### src/rtl/hazard_ctrl.sv
// Pipeline hazard controller: load-use scoreboard, mul/div occupancy,
// redirect flush and data-memory freeze for the 5-stage core.
module hazard_ctrl #(
    parameter int REG_W    = 5,
    parameter int LOAD_LAT = 1,
    parameter int MD_LAT   = 4
) (
    input  logic             clk,
    input  logic             rst,
    input  logic [REG_W-1:0] id_rs1,
    input  logic [REG_W-1:0] id_rs2,
    input  logic             id_use_rs1,
    input  logic             id_use_rs2,
    input  logic             ex_valid,
    input  logic             ex_load,
    input  logic [REG_W-1:0] ex_rd,
    input  logic             ex_md_start,
    input  logic             ex_jump,
    input  logic             branch_take,
    input  logic             dmem_stall,
    output logic             pc_pause,
    output logic             stall_if_id,
    output logic             stall_id_ex,
    output logic             flush_if_id,
    output logic             flush_id_ex,
    output logic             bubble_ex_mem,
    output logic             stall_mem_wb,
    output logic             md_busy,
    output logic [1:0]       hazard_cause
);

    localparam int NREG = 2 ** REG_W;
    localparam int LW   = $clog2(LOAD_LAT + 1);
    localparam int MW   = (MD_LAT > 1) ? $clog2(MD_LAT) : 1;

    localparam logic [LW-1:0] LD_INIT = LW'(LOAD_LAT - 1);
    localparam logic [MW-1:0] MD_LAST = MW'(MD_LAT - 1);

    logic [LW-1:0] ld_cnt [NREG];
    logic [MW-1:0] md_cnt;

    logic ex_ld_live;
    logic rs1_hit;
    logic rs2_hit;
    logic load_hazard;
    logic md_stall;
    logic redirect;

    assign ex_ld_live = ex_valid && ex_load && (ex_rd != '0);

    assign rs1_hit = id_use_rs1 && (id_rs1 != '0) &&
                     ((ex_ld_live && (id_rs1 == ex_rd)) ||
                      (ld_cnt[id_rs1] != '0));

    assign rs2_hit = id_use_rs2 && (id_rs2 != '0) &&
                     ((ex_ld_live && (id_rs2 == ex_rd)) ||
                      (ld_cnt[id_rs2] != '0));

    assign load_hazard = rs1_hit || rs2_hit;
    assign md_stall    = ex_valid && ex_md_start && (md_cnt != MD_LAST);
    assign redirect    = ex_valid && (branch_take || ex_jump);
    assign md_busy     = md_stall;

    always_ff @(posedge clk) begin
        if (rst) begin
            for (int i = 0; i < NREG; i++) begin
                ld_cnt[i] <= '0;
            end
            md_cnt <= '0;
        end else begin
            if (!dmem_stall) begin
                for (int i = 0; i < NREG; i++) begin
                    if (ex_ld_live && (ex_rd == REG_W'(i))) begin
                        ld_cnt[i] <= LD_INIT;
                    end else if (ld_cnt[i] != '0) begin
                        ld_cnt[i] <= ld_cnt[i] - LW'(1);
                    end
                end
            end
            // A dropped mul/div request abandons progress even when frozen.
            if (!ex_md_start) begin
                md_cnt <= '0;
            end else if (!dmem_stall) begin
                md_cnt <= md_stall ? md_cnt + MW'(1) : '0;
            end
        end
    end

    always_comb begin
        pc_pause      = 1'b0;
        stall_if_id   = 1'b0;
        stall_id_ex   = 1'b0;
        flush_if_id   = 1'b0;
        flush_id_ex   = 1'b0;
        bubble_ex_mem = 1'b0;
        stall_mem_wb  = 1'b0;
        if (dmem_stall) begin
            pc_pause     = 1'b1;
            stall_if_id  = 1'b1;
            stall_id_ex  = 1'b1;
            stall_mem_wb = 1'b1;
        end else if (md_stall) begin
            pc_pause      = 1'b1;
            stall_if_id   = 1'b1;
            stall_id_ex   = 1'b1;
            bubble_ex_mem = 1'b1;
        end else if (redirect) begin
            flush_if_id = 1'b1;
            flush_id_ex = 1'b1;
        end else if (load_hazard) begin
            pc_pause    = 1'b1;
            stall_if_id = 1'b1;
            flush_id_ex = 1'b1;
        end
    end

    always_comb begin
        hazard_cause = 2'd0;
        if (md_stall) begin
            hazard_cause = 2'd3;
        end else if (redirect) begin
            hazard_cause = 2'd2;
        end else if (load_hazard) begin
            hazard_cause = 2'd1;
        end
    end

endmodule
### config.mk
export PLATFORM = asap7
export DESIGN_NAME = hazard_ctrl
export DESIGN_NICKNAME = d
export VERILOG_FILES = /design/src/rtl/hazard_ctrl.sv
export SDC_FILE = /design/constraint.sdc
export NUM_CORES = 1
export LEC_CHECK = 0
export ABC_AREA = 0
export BUFFER_PORTS_ARGS = -buffer_cell BUFx4_ASAP7_75t_R
export CAP_MARGIN = 20
export CORE_AREA = 1 1 5.1 5.3
export CORNER = BC
export DETAILED_ROUTE_END_ITERATION = 8
export DIE_AREA = 0 0 6.1 6.3
export GPL_TIMING_DRIVEN = 0
export PLACE_DENSITY = 0.7
export RECOVER_POWER = 50
export SLEW_MARGIN = 10
export SYNTH_ARGS = -nofsm -noshare
export SYNTH_HDL_FRONTEND = slang
export SYNTH_SLANG_ARGS = --single-unit
### constraint.sdc
# times in ps, capacitances in fF
create_clock -name clk -period 270 [get_ports clk]
set_input_delay 27 -clock clk [delete_from_list [all_inputs] [get_ports clk]]
set_output_delay 27 -clock clk [all_outputs]
set_load 0.5 [all_outputs]
==> metrics, run 1 <==
core area 16.4 sq um; share of cells above drive strength 1 67.9%; R2R cell count 4; height of the die 6.30 um; multi-input logic area 4.45 sq um; placed wire-length estimate 131 um; GP Congestion 0.480; endpoint class of the critical path output pin; crit path time final 211 ps; Mapped Avg Cell Area 0.116 sq um; clock slew at reported path FFs 5 ps; WP data arrival 184 ps; ANT cells 0; Largest regs md_cnt x2; Root Driver BUFx2; Rel. slew slack about nine tenths; Post-CTS Setup Bufs 0; H-tree levels 1; worst skew pair latency 24 ps; sum of negative setup slack 0 ps; Total GRT Usage 4.84%; synthesis-to-finish area growth 78.9%; I/O Pins 35; most common cell after layout, fill and taps aside BUFx4; via count ~610; flop2flop setup slack between 150 and 200 ps; largest net degree at the start of global routing 8; drt total wl 142 um; total of max-cap violations 0; CTS tree done; # DRC 0; hold worst-path end md_cnt[1]$_SDFFE_PP0N_; Pwr Density 7440 nW/um^2; worst hold-check path type input pin to flip-flop; Top reg by flops md_cnt; wl on M2 49 um; clock skew 0.359 ps; #FFs+latches synth 2; RR Startpoint md_cnt[0]$_SDFFE_PP0N_; routed length on M4 18 um; syn nets 73; FF-to-FF End md_cnt[1]$_SDFFE_PP0N_; post-CTS sizing 0; FP Rows 15; most frequent cells in the layout BUFx4 (33), XNOR2x2 (10), AND3x1 (5), BUFx2 (5); cell area after synthesis 5.58 sq um; crit-path max FO 4; max reg flops 2; register area 0.583 sq um; Die W between 6 and 7 um; HP Start ex_md_start; Final Cycle Share 78.0%; Tot Pwr about 0.000074 W; Initial DRT Pass Iterations 1; register area share after synthesis 10.4%; startpoint types flip-flop; final-layout fill cell count 99; Mapped Cells 48; vias in the first global route 601; hold buffer count at cts 0; port buffer count 33; setup violators final 0; critical setup path kind flip-flop to output pin; total number of yosys warnings 1; hold path cells 2; antenna-violating nets left 0; clock sink count 2; synth unique cells 21; worst-margin pin slew between 30 and 40 ps; first-pass GRT wire length 241 um; gr ovfl total 0; initial core utilization 34.0%; initial DRC count 0; Leak roughly 7.0 nW; M3 WL 64 um; DIE AREA 38.4 sq um; Final Max Tran Viols 0; WL/cell 1.25 um; Layout Nets roughly 110; CTS Buf Count 3; Critical Path RT 243 ps; CTS Buffer Depth 2; Hold Fails Final Rpt 0; Max IR drop VDD 1570 uV; unrepaired setup endpoints after global routing no; Achievable Freq 4.75 GHz; vias per inst between 5 and 6; status completed
## synth_stat cells
cell      count  area, sq um
AND2x2        1       0.0875
AND3x1        5        0.437
AND4x1        4        0.408
AND5x1        1        0.117
AO21x1        4        0.350
AO21x2        2        0.204
AO22x2        1        0.146
BUFx2         2        0.146
BUFx3         1       0.0875
DFFHQNx1      2        0.583
INVx1         4        0.175
INVx4         1       0.0875
NAND2x1       1       0.0875
NAND2x2       1        0.146
NOR2x1        1       0.0875
OA21x2        1        0.102
OAI21x1       1        0.117
OR2x2         1       0.0875
OR2x6         1        0.175
OR5x1         3        0.350
XNOR2x2      10         1.60
## how the worst max path moves through the flow
stage | from | endpoint | slack [ps] | depth (start not counted)
after global routing | md_cnt[0]$_SDFFE_PP0N_ | stall_if_id | 55 | 7
after global placement | id_rs1[1] | stall_if_id | 84 | 7
final | md_cnt[0]$_SDFFE_PP0N_ | stall_if_id | 59 | 7
after detailed placement | id_rs1[1] | stall_if_id | 84 | 7
after floorplan | md_cnt[0]$_SDFFE_PP0N_ | stall_if_id | 108 | 5
after CTS | md_cnt[0]$_SDFFE_PP0N_ | stall_if_id | 62 | 6
## area by class of cell
| type | instances | share of cell area, % |
|---|---|---|
| Inverter | 5 | 2.63 |
| Tap cell | 30 | 8.76 |
| Buffer | 3 | 2.34 |
| Multi-Input combinational cell | 38 | 44.5 |
| Timing Repair Buffer | 33 | 33.7 |
| Sequential cell | 2 | 5.84 |
| Clock buffer | 3 | 2.19 |
## stage by stage
step | instance area (sq um) | util [%] | hold WS (ps) | std cells | setup slack (ps)
after global placement | 9.83 | 59.9 | 46.3 | 111 | 84.3
after detailed placement | 9.83 | 59.9 | 46.3 | 111 | 84.0
after floorplan | 5.58 | - | 27.0 | 48 | 108
final | 9.99 | 60.9 | 21.4 | 114 | 59.4
after global routing | 9.99 | 60.9 | 21.0 | 114 | 54.9
after CTS | 10.0 | 61.2 | 21.1 | 114 | 62.4
## kinds of logic after synthesis
logic type	Yosys count	share of synthesized area, %
compound gates	9	16.4
xor+xnor	10	28.7
buf+inv	8	8.88
flops	2	10.4
simple gates	19	35.5
## worst max-delay path, stage by stage, from the launching register on
cell	delay [ps]
DFFHQNx1	42
OA21x2	23
NAND2x1	18
INVx4	9
OR2x6	19
AO21x2	18
BUFx2	13
BUFx4	17
## routing by layer
layer	global-route usage (%)	up-vias	share of wire [%]
M5	1.74	0	6.3
M7	0	-	0
M2	9.39	299	35
M3	9.60	48	45
M6	0	0	0
M1	-	244	-
M4	2.98	21	13
## where the power goes
group	switching, W	total, W	leakage, nW	internal, W
logic	0.0000124	0.0000419	6.53	0.0000295
registers	0.000000210	0.0000118	0.329	0.0000116
clock network	0.00000609	0.0000206	0.130	0.0000145
No activity file was read; power rests on OpenSTA's default activity.
==> run 2, diff against run 1 <==
clock period = 200 ps   (was 270 ps; I/O delays follow)
==> run 2 against run 1 <==
  * Combinational power up 38%
  * Utilization up 1.9 points
  * Count of clock-buffer cells in the layout unchanged
  * Critical endpoint unchanged
  * Sequential power up 34%
  * Clock skew about the same
  * Non-clock buffer count up 3
  * Routed wire length up 1.4%
  * Worst hold slack worse by 7.0 ps
  * Final area up 3.1%
  * Highest routed layer unchanged
  * Critical path depth down 1
  * Global-route usage up 0.096 points
  * Register-to-register slack worse by 78 ps
  * Critical path type unchanged
==> metrics, run 2 (synthesis gave the netlist of run 1 again) <==
status completed; setup violators final 0; routed length on M4 approximately 17 um; antenna-violating nets left 0; most common cell after layout, fill and taps aside BUFx4; Non-Filler Instances ~120; Top reg by flops md_cnt; Post-Place Cells between 100 and 150; share of cells above drive strength 1 70.1%; CTS tree done; M3 WL 66 um; first-pass GRT wire length 246 um; Max IR drop VDD 2100 uV; initial DRC count 0; unrepaired setup endpoints after global routing no; placed wire-length estimate 131 um; Layout Nets 114; Critical Path RT 180 ps; Final Cycle Share a little over nine tenths; port buffer count 33; CTS Buf Count 3; crit-path max FO 3; ANT cells 0; Initial DRT Pass Iterations 1; largest net degree at the start of global routing 8; CTS Buffer Depth 2; endpoint class of the critical path output pin; GP Congestion 0.480; final-layout fill cell count 99; clock skew 0.359 ps; clock share of power 27.4%; FP Rows 15; Pwr Density roughly 9900 nW/um^2; worst-margin pin slew 22.6 ps; Tot Pwr 0.000102 W; placed inst area 9.83 sq um; critical setup path kind flip-flop to output pin; Internal Pwr Total 0.0000759 W; startpoint types flip-flop; Die W 6.10 um; worst skew pair latency 24 ps; most frequent cells in the layout BUFx4 (33), XNOR2x2 (10), BUFx2 (6); WP data arrival 175 ps; H-tree levels 1; clock slew at reported path FFs 5 ps; Root Driver BUFx2; clock sink count 2; total of max-cap violations 0; max reg flops 2; worst hold-check path type input pin to flip-flop; crit path time final roughly 200 ps; Final Max Tran Viols 0; vias in the first global route 621; Total GRT Usage 4.94%; WL/cell 1.23 um; Rel. slew slack roughly 93%; hold slack 14.5 ps; via count approximately 610; sequential share of power around 16%; flop2flop setup slack 73 ps; sum of negative setup slack 0 ps; gr ovfl total 0; DIE AREA 38.4 sq um; # DRC 0; Hold Fails Final Rpt 0; drt total wl 144 um; Sw Share 25.3%; wl on M2 between 50 and 60 um; Post-Layout Inst Area around 10 sq um; Largest regs md_cnt x2; core area 16.4 sq um; initial core utilization around a third; Achievable Freq 5.12 GHz; vias per inst ~5.2; Leak 7.41 nW; switching pwr 0.0000257 W; hold buffer count at cts 0; I/O Pins 35; height of the die 6.30 um; combinational fraction of design power 57.1%; synthesis-to-finish area growth 84.3%
## run 2: cell types whose count changed in the layout (fill, tap and decap cells not counted)
cell / delta
NAND2x1: -1
BUFx2: +1
NAND2x2: +1
BUFx3: +2
## run 2: timing repair
action,in CTS,in global routing
endpoints found under the setup margin,1,1
resized for setup,0,0
setup buffers,1,2
hold endpoints to repair,0,0
pin swaps,0,2
## run 2: cell type report
cell class,instances,area (sq um),share of cell area (%)
Inverter,5,0.262,2.55
Multi-Input combinational cell,38,4.51,43.8
Timing Repair Buffer,36,3.62,35.1
Tap cell,30,0.875,8.50
Sequential cell,2,0.583,5.67
Buffer,3,0.233,2.27
Clock buffer,3,0.219,2.12
## run 2: worst paths after layout
| kind | start | end | cells after the start |
|---|---|---|---|
| setup reg to reg | md_cnt[0]$_SDFFE_PP0N_ | md_cnt[1]$_SDFFE_PP0N_ | 5 |
| hold reg to reg | md_cnt[1]$_SDFFE_PP0N_ | md_cnt[1]$_SDFFE_PP0N_ | 3 |
| hold / removal | ex_md_start | md_cnt[1]$_SDFFE_PP0N_ | 2 |
| setup / recovery | md_cnt[1]$_SDFFE_PP0N_ | stall_if_id | 6 |
## run 2: power by group through the flow
stage / combinational [W] / clock, W / sequential, W
floorplan: 0.0000280 / 0 / 0.0000162
global placement: 0.0000571 / 0 / 0.0000162
detailed placement: 0.0000573 / 0 / 0.0000162
CTS: 0.0000578 / 0.0000282 / 0.0000158
global route: 0.0000601 / 0.0000293 / 0.0000158
finish: 0.0000580 / 0.0000278 / 0.0000158
## run 2: worst max-delay path, stage by stage, from the launching register on
cell and delay, ps:
DFFHQNx1 40, OA21x2 22, OR2x2 18, AND4x1 25, AO21x2 17, BUFx2 12
BUFx4 16
## run 2: layer usage
metal | global-route usage, % | share of wire [%] | up-vias
M7 | 0 | 0 | -
M6 | 0 | 0 | 0
M5 | 1.74 | 6.3 | 0
M4 | 2.98 | 12 | 21
M3 | 10.0 | 46 | 41
M2 | 9.39 | 35 | 297
M1 | - | - | 249
## run 2: metrics by stage
step / utilization (%) / worst slack, ps
2_1_floorplan: - / 45.4
3_3_place_gp: 59.9 / 25.7
3_5_place_dp: 59.9 / 24.9
4_1_cts: 61.8 / 1.89
5_1_grt: 62.8 / 0.805
6_report: 62.8 / 4.59
==> run 3, diff against run 2 <==
CTS_BUF_LIST = BUFx16f_ASAP7_75t_R   (was not set)
==> run 3 against run 2 <==
  * Power rose by 130%
  * Register-to-register slack about the same
  * Combinational power decreased by 2%
  * Sequential power about the same
  * Critical path depth is 1 lower
  * Final area increased by 5.1%
  * Highest routed layer unchanged
==> metrics, run 3 (synthesis gave the netlist of run 1 again) <==
status completed; HP Start ex_md_start; Die W 6.10 um; setup violators final 0; CTS Buffer Depth 2; Internal Pwr Total 0.000192 W; DR top layer M5; endpoint class of the critical path output pin; Slowest-stage cell, CP DFFHQNx1; Hold Fails Final Rpt 0; flop2flop setup slack 73 ps; fin util ~66%; core area 16.4 sq um; wl on M2 50 um; Root Driver BUFx16f; share of cells above drive strength 1 68.2%; CTS tree done; Critical Path RT 180 ps; Max IR drop VDD 5700 uV; Rel. slew slack 89.7%; via count 613; Final Max Tran Viols 0; Layout Nets 112; Largest regs md_cnt x2; Achievable Freq 5.30 GHz; initial core utilization 34.0%; critical path cell sequence OA21x2 -> NAND2x1 -> AND5x1 -> AO21x2 -> BUFx4; ANT cells 0; FF-to-FF End md_cnt[1]$_SDFFE_PP0N_; register area between 0.5 and 0.6 sq um; crit-path max FO 3; WP depth 5; worst skew pair latency 26 ps; Post-Layout Inst Area 10.8 sq um; hold worst-path end md_cnt[0]$_SDFFE_PP0N_; Top reg by flops md_cnt; clock skew between 0.4 and 0.5 ps; Total GRT Usage under 10%; WL/cell around 1.3 um; sequential share of power 6.9%; CTS Buf Count 3; hold slack 12.7 ps; sum of negative setup slack 0 ps; Post-Place Cells 111; clock share of power 68.2%; initial DRC count 0; most common cell after layout, fill and taps aside BUFx4; clock sink count 2; drt total wl ~150 um; critical path's largest stage delay approximately 39 ps; first-pass GRT wire length 249 um; # DRC 0; max reg flops 2; vias per inst 5.33; DIE AREA 38.4 sq um; final-layout fill cell count 97; Pwr Density 21,200 nW/um^2; Buf/Inv on CP 1; Final Cycle Share 94.4%; synthesis-to-finish area growth 93.7%; hold path cells 2; Initial DRT Pass Iterations 1; M3 WL 66 um; crit path time final 189 ps; multi-input logic area 4.45 sq um; RR Startpoint md_cnt[0]$_SDFFE_PP0N_; antenna-violating nets left 0; startpoint types flip-flop; vias in the first global route roughly 620; Non-Filler Instances 115; switching pwr 0.0000376 W; R2R cell count 5; unrepaired setup endpoints after global routing no; placed inst area 9.83 sq um; worst-margin pin slew about 33 ps; Crit path max-delay family simple AND/OR/NAND/NOR gates; placed wire-length estimate 131 um; GP Congestion approximately 0.48; FP Rows 15; routed length on M4 19 um; WP data arrival 169 ps; Leak 7.98 nW; gr ovfl total 0; most frequent cells in the layout BUFx4 (33), XNOR2x2 (10), AND3x1 (5); height of the die 6.30 um; post-CTS sizing 0; combinational fraction of design power 24.9%; H-tree levels 1; worst hold-check path type input pin to flip-flop; clock slew at reported path FFs 5 ps; port buffer count 33; critical setup path kind flip-flop to output pin; largest net degree at the start of global routing 8; total of max-cap violations 0; Sw Share ~16%; I/O Pins 35; worst setup path startpoint md_cnt[1]$_SDFFE_PP0N_
run 3: metal layers:
metal  global-route usage (%)  vias up
M2                       9.80      301
M5                       3.05        0
M1                          -      245
M6                          0        0
M4                       3.67       23
M7                          0        -
M3                       9.52       44
run 3: area by class of cell:
type                       instances  share of cell area [%]
buffer                             2                    1.48
timing repair buffer              35                    32.6
clock buffer                       3                    8.89
inverter                           5                    2.43
tap                               30                    8.09
sequential                         2                    5.39
multi-input combinational         38                    41.1
run 3: worst max path at each step:
stage                              to  slack, ps
after CTS                 stall_if_id        0.3
after floorplan           stall_if_id         45
after global routing      flush_id_ex          6
final                     flush_id_ex         11
after global placement    stall_if_id         26
after detailed placement  stall_if_id         25
run 3: metrics by stage:
step	total power (W)	setup slack, ps
after floorplan	0.0000442	45.4
after global placement	0.0000733	25.7
after detailed placement	0.0000735	24.9
after CTS	0.000231	0.252
after global routing	0.000234	6.16
final	0.000229	11.2
run 3: repair_timing:
action                                  in CTS  in global routing
pin swaps                                    1                  4
setup buffers                                1                  1
hold buffers                                 0                  0
endpoints found under the setup margin       1                  1
run 3: power by group through the flow:
stage	clock network (W)	registers, W	logic [W]
3_3_place_gp	0	0.0000162	0.0000571
6_report	0.000156	0.0000159	0.0000569
2_1_floorplan	0	0.0000162	0.0000280
4_1_cts	0.000157	0.0000159	0.0000578
5_1_grt	0.000160	0.0000159	0.0000590
3_5_place_dp	0	0.0000162	0.0000573
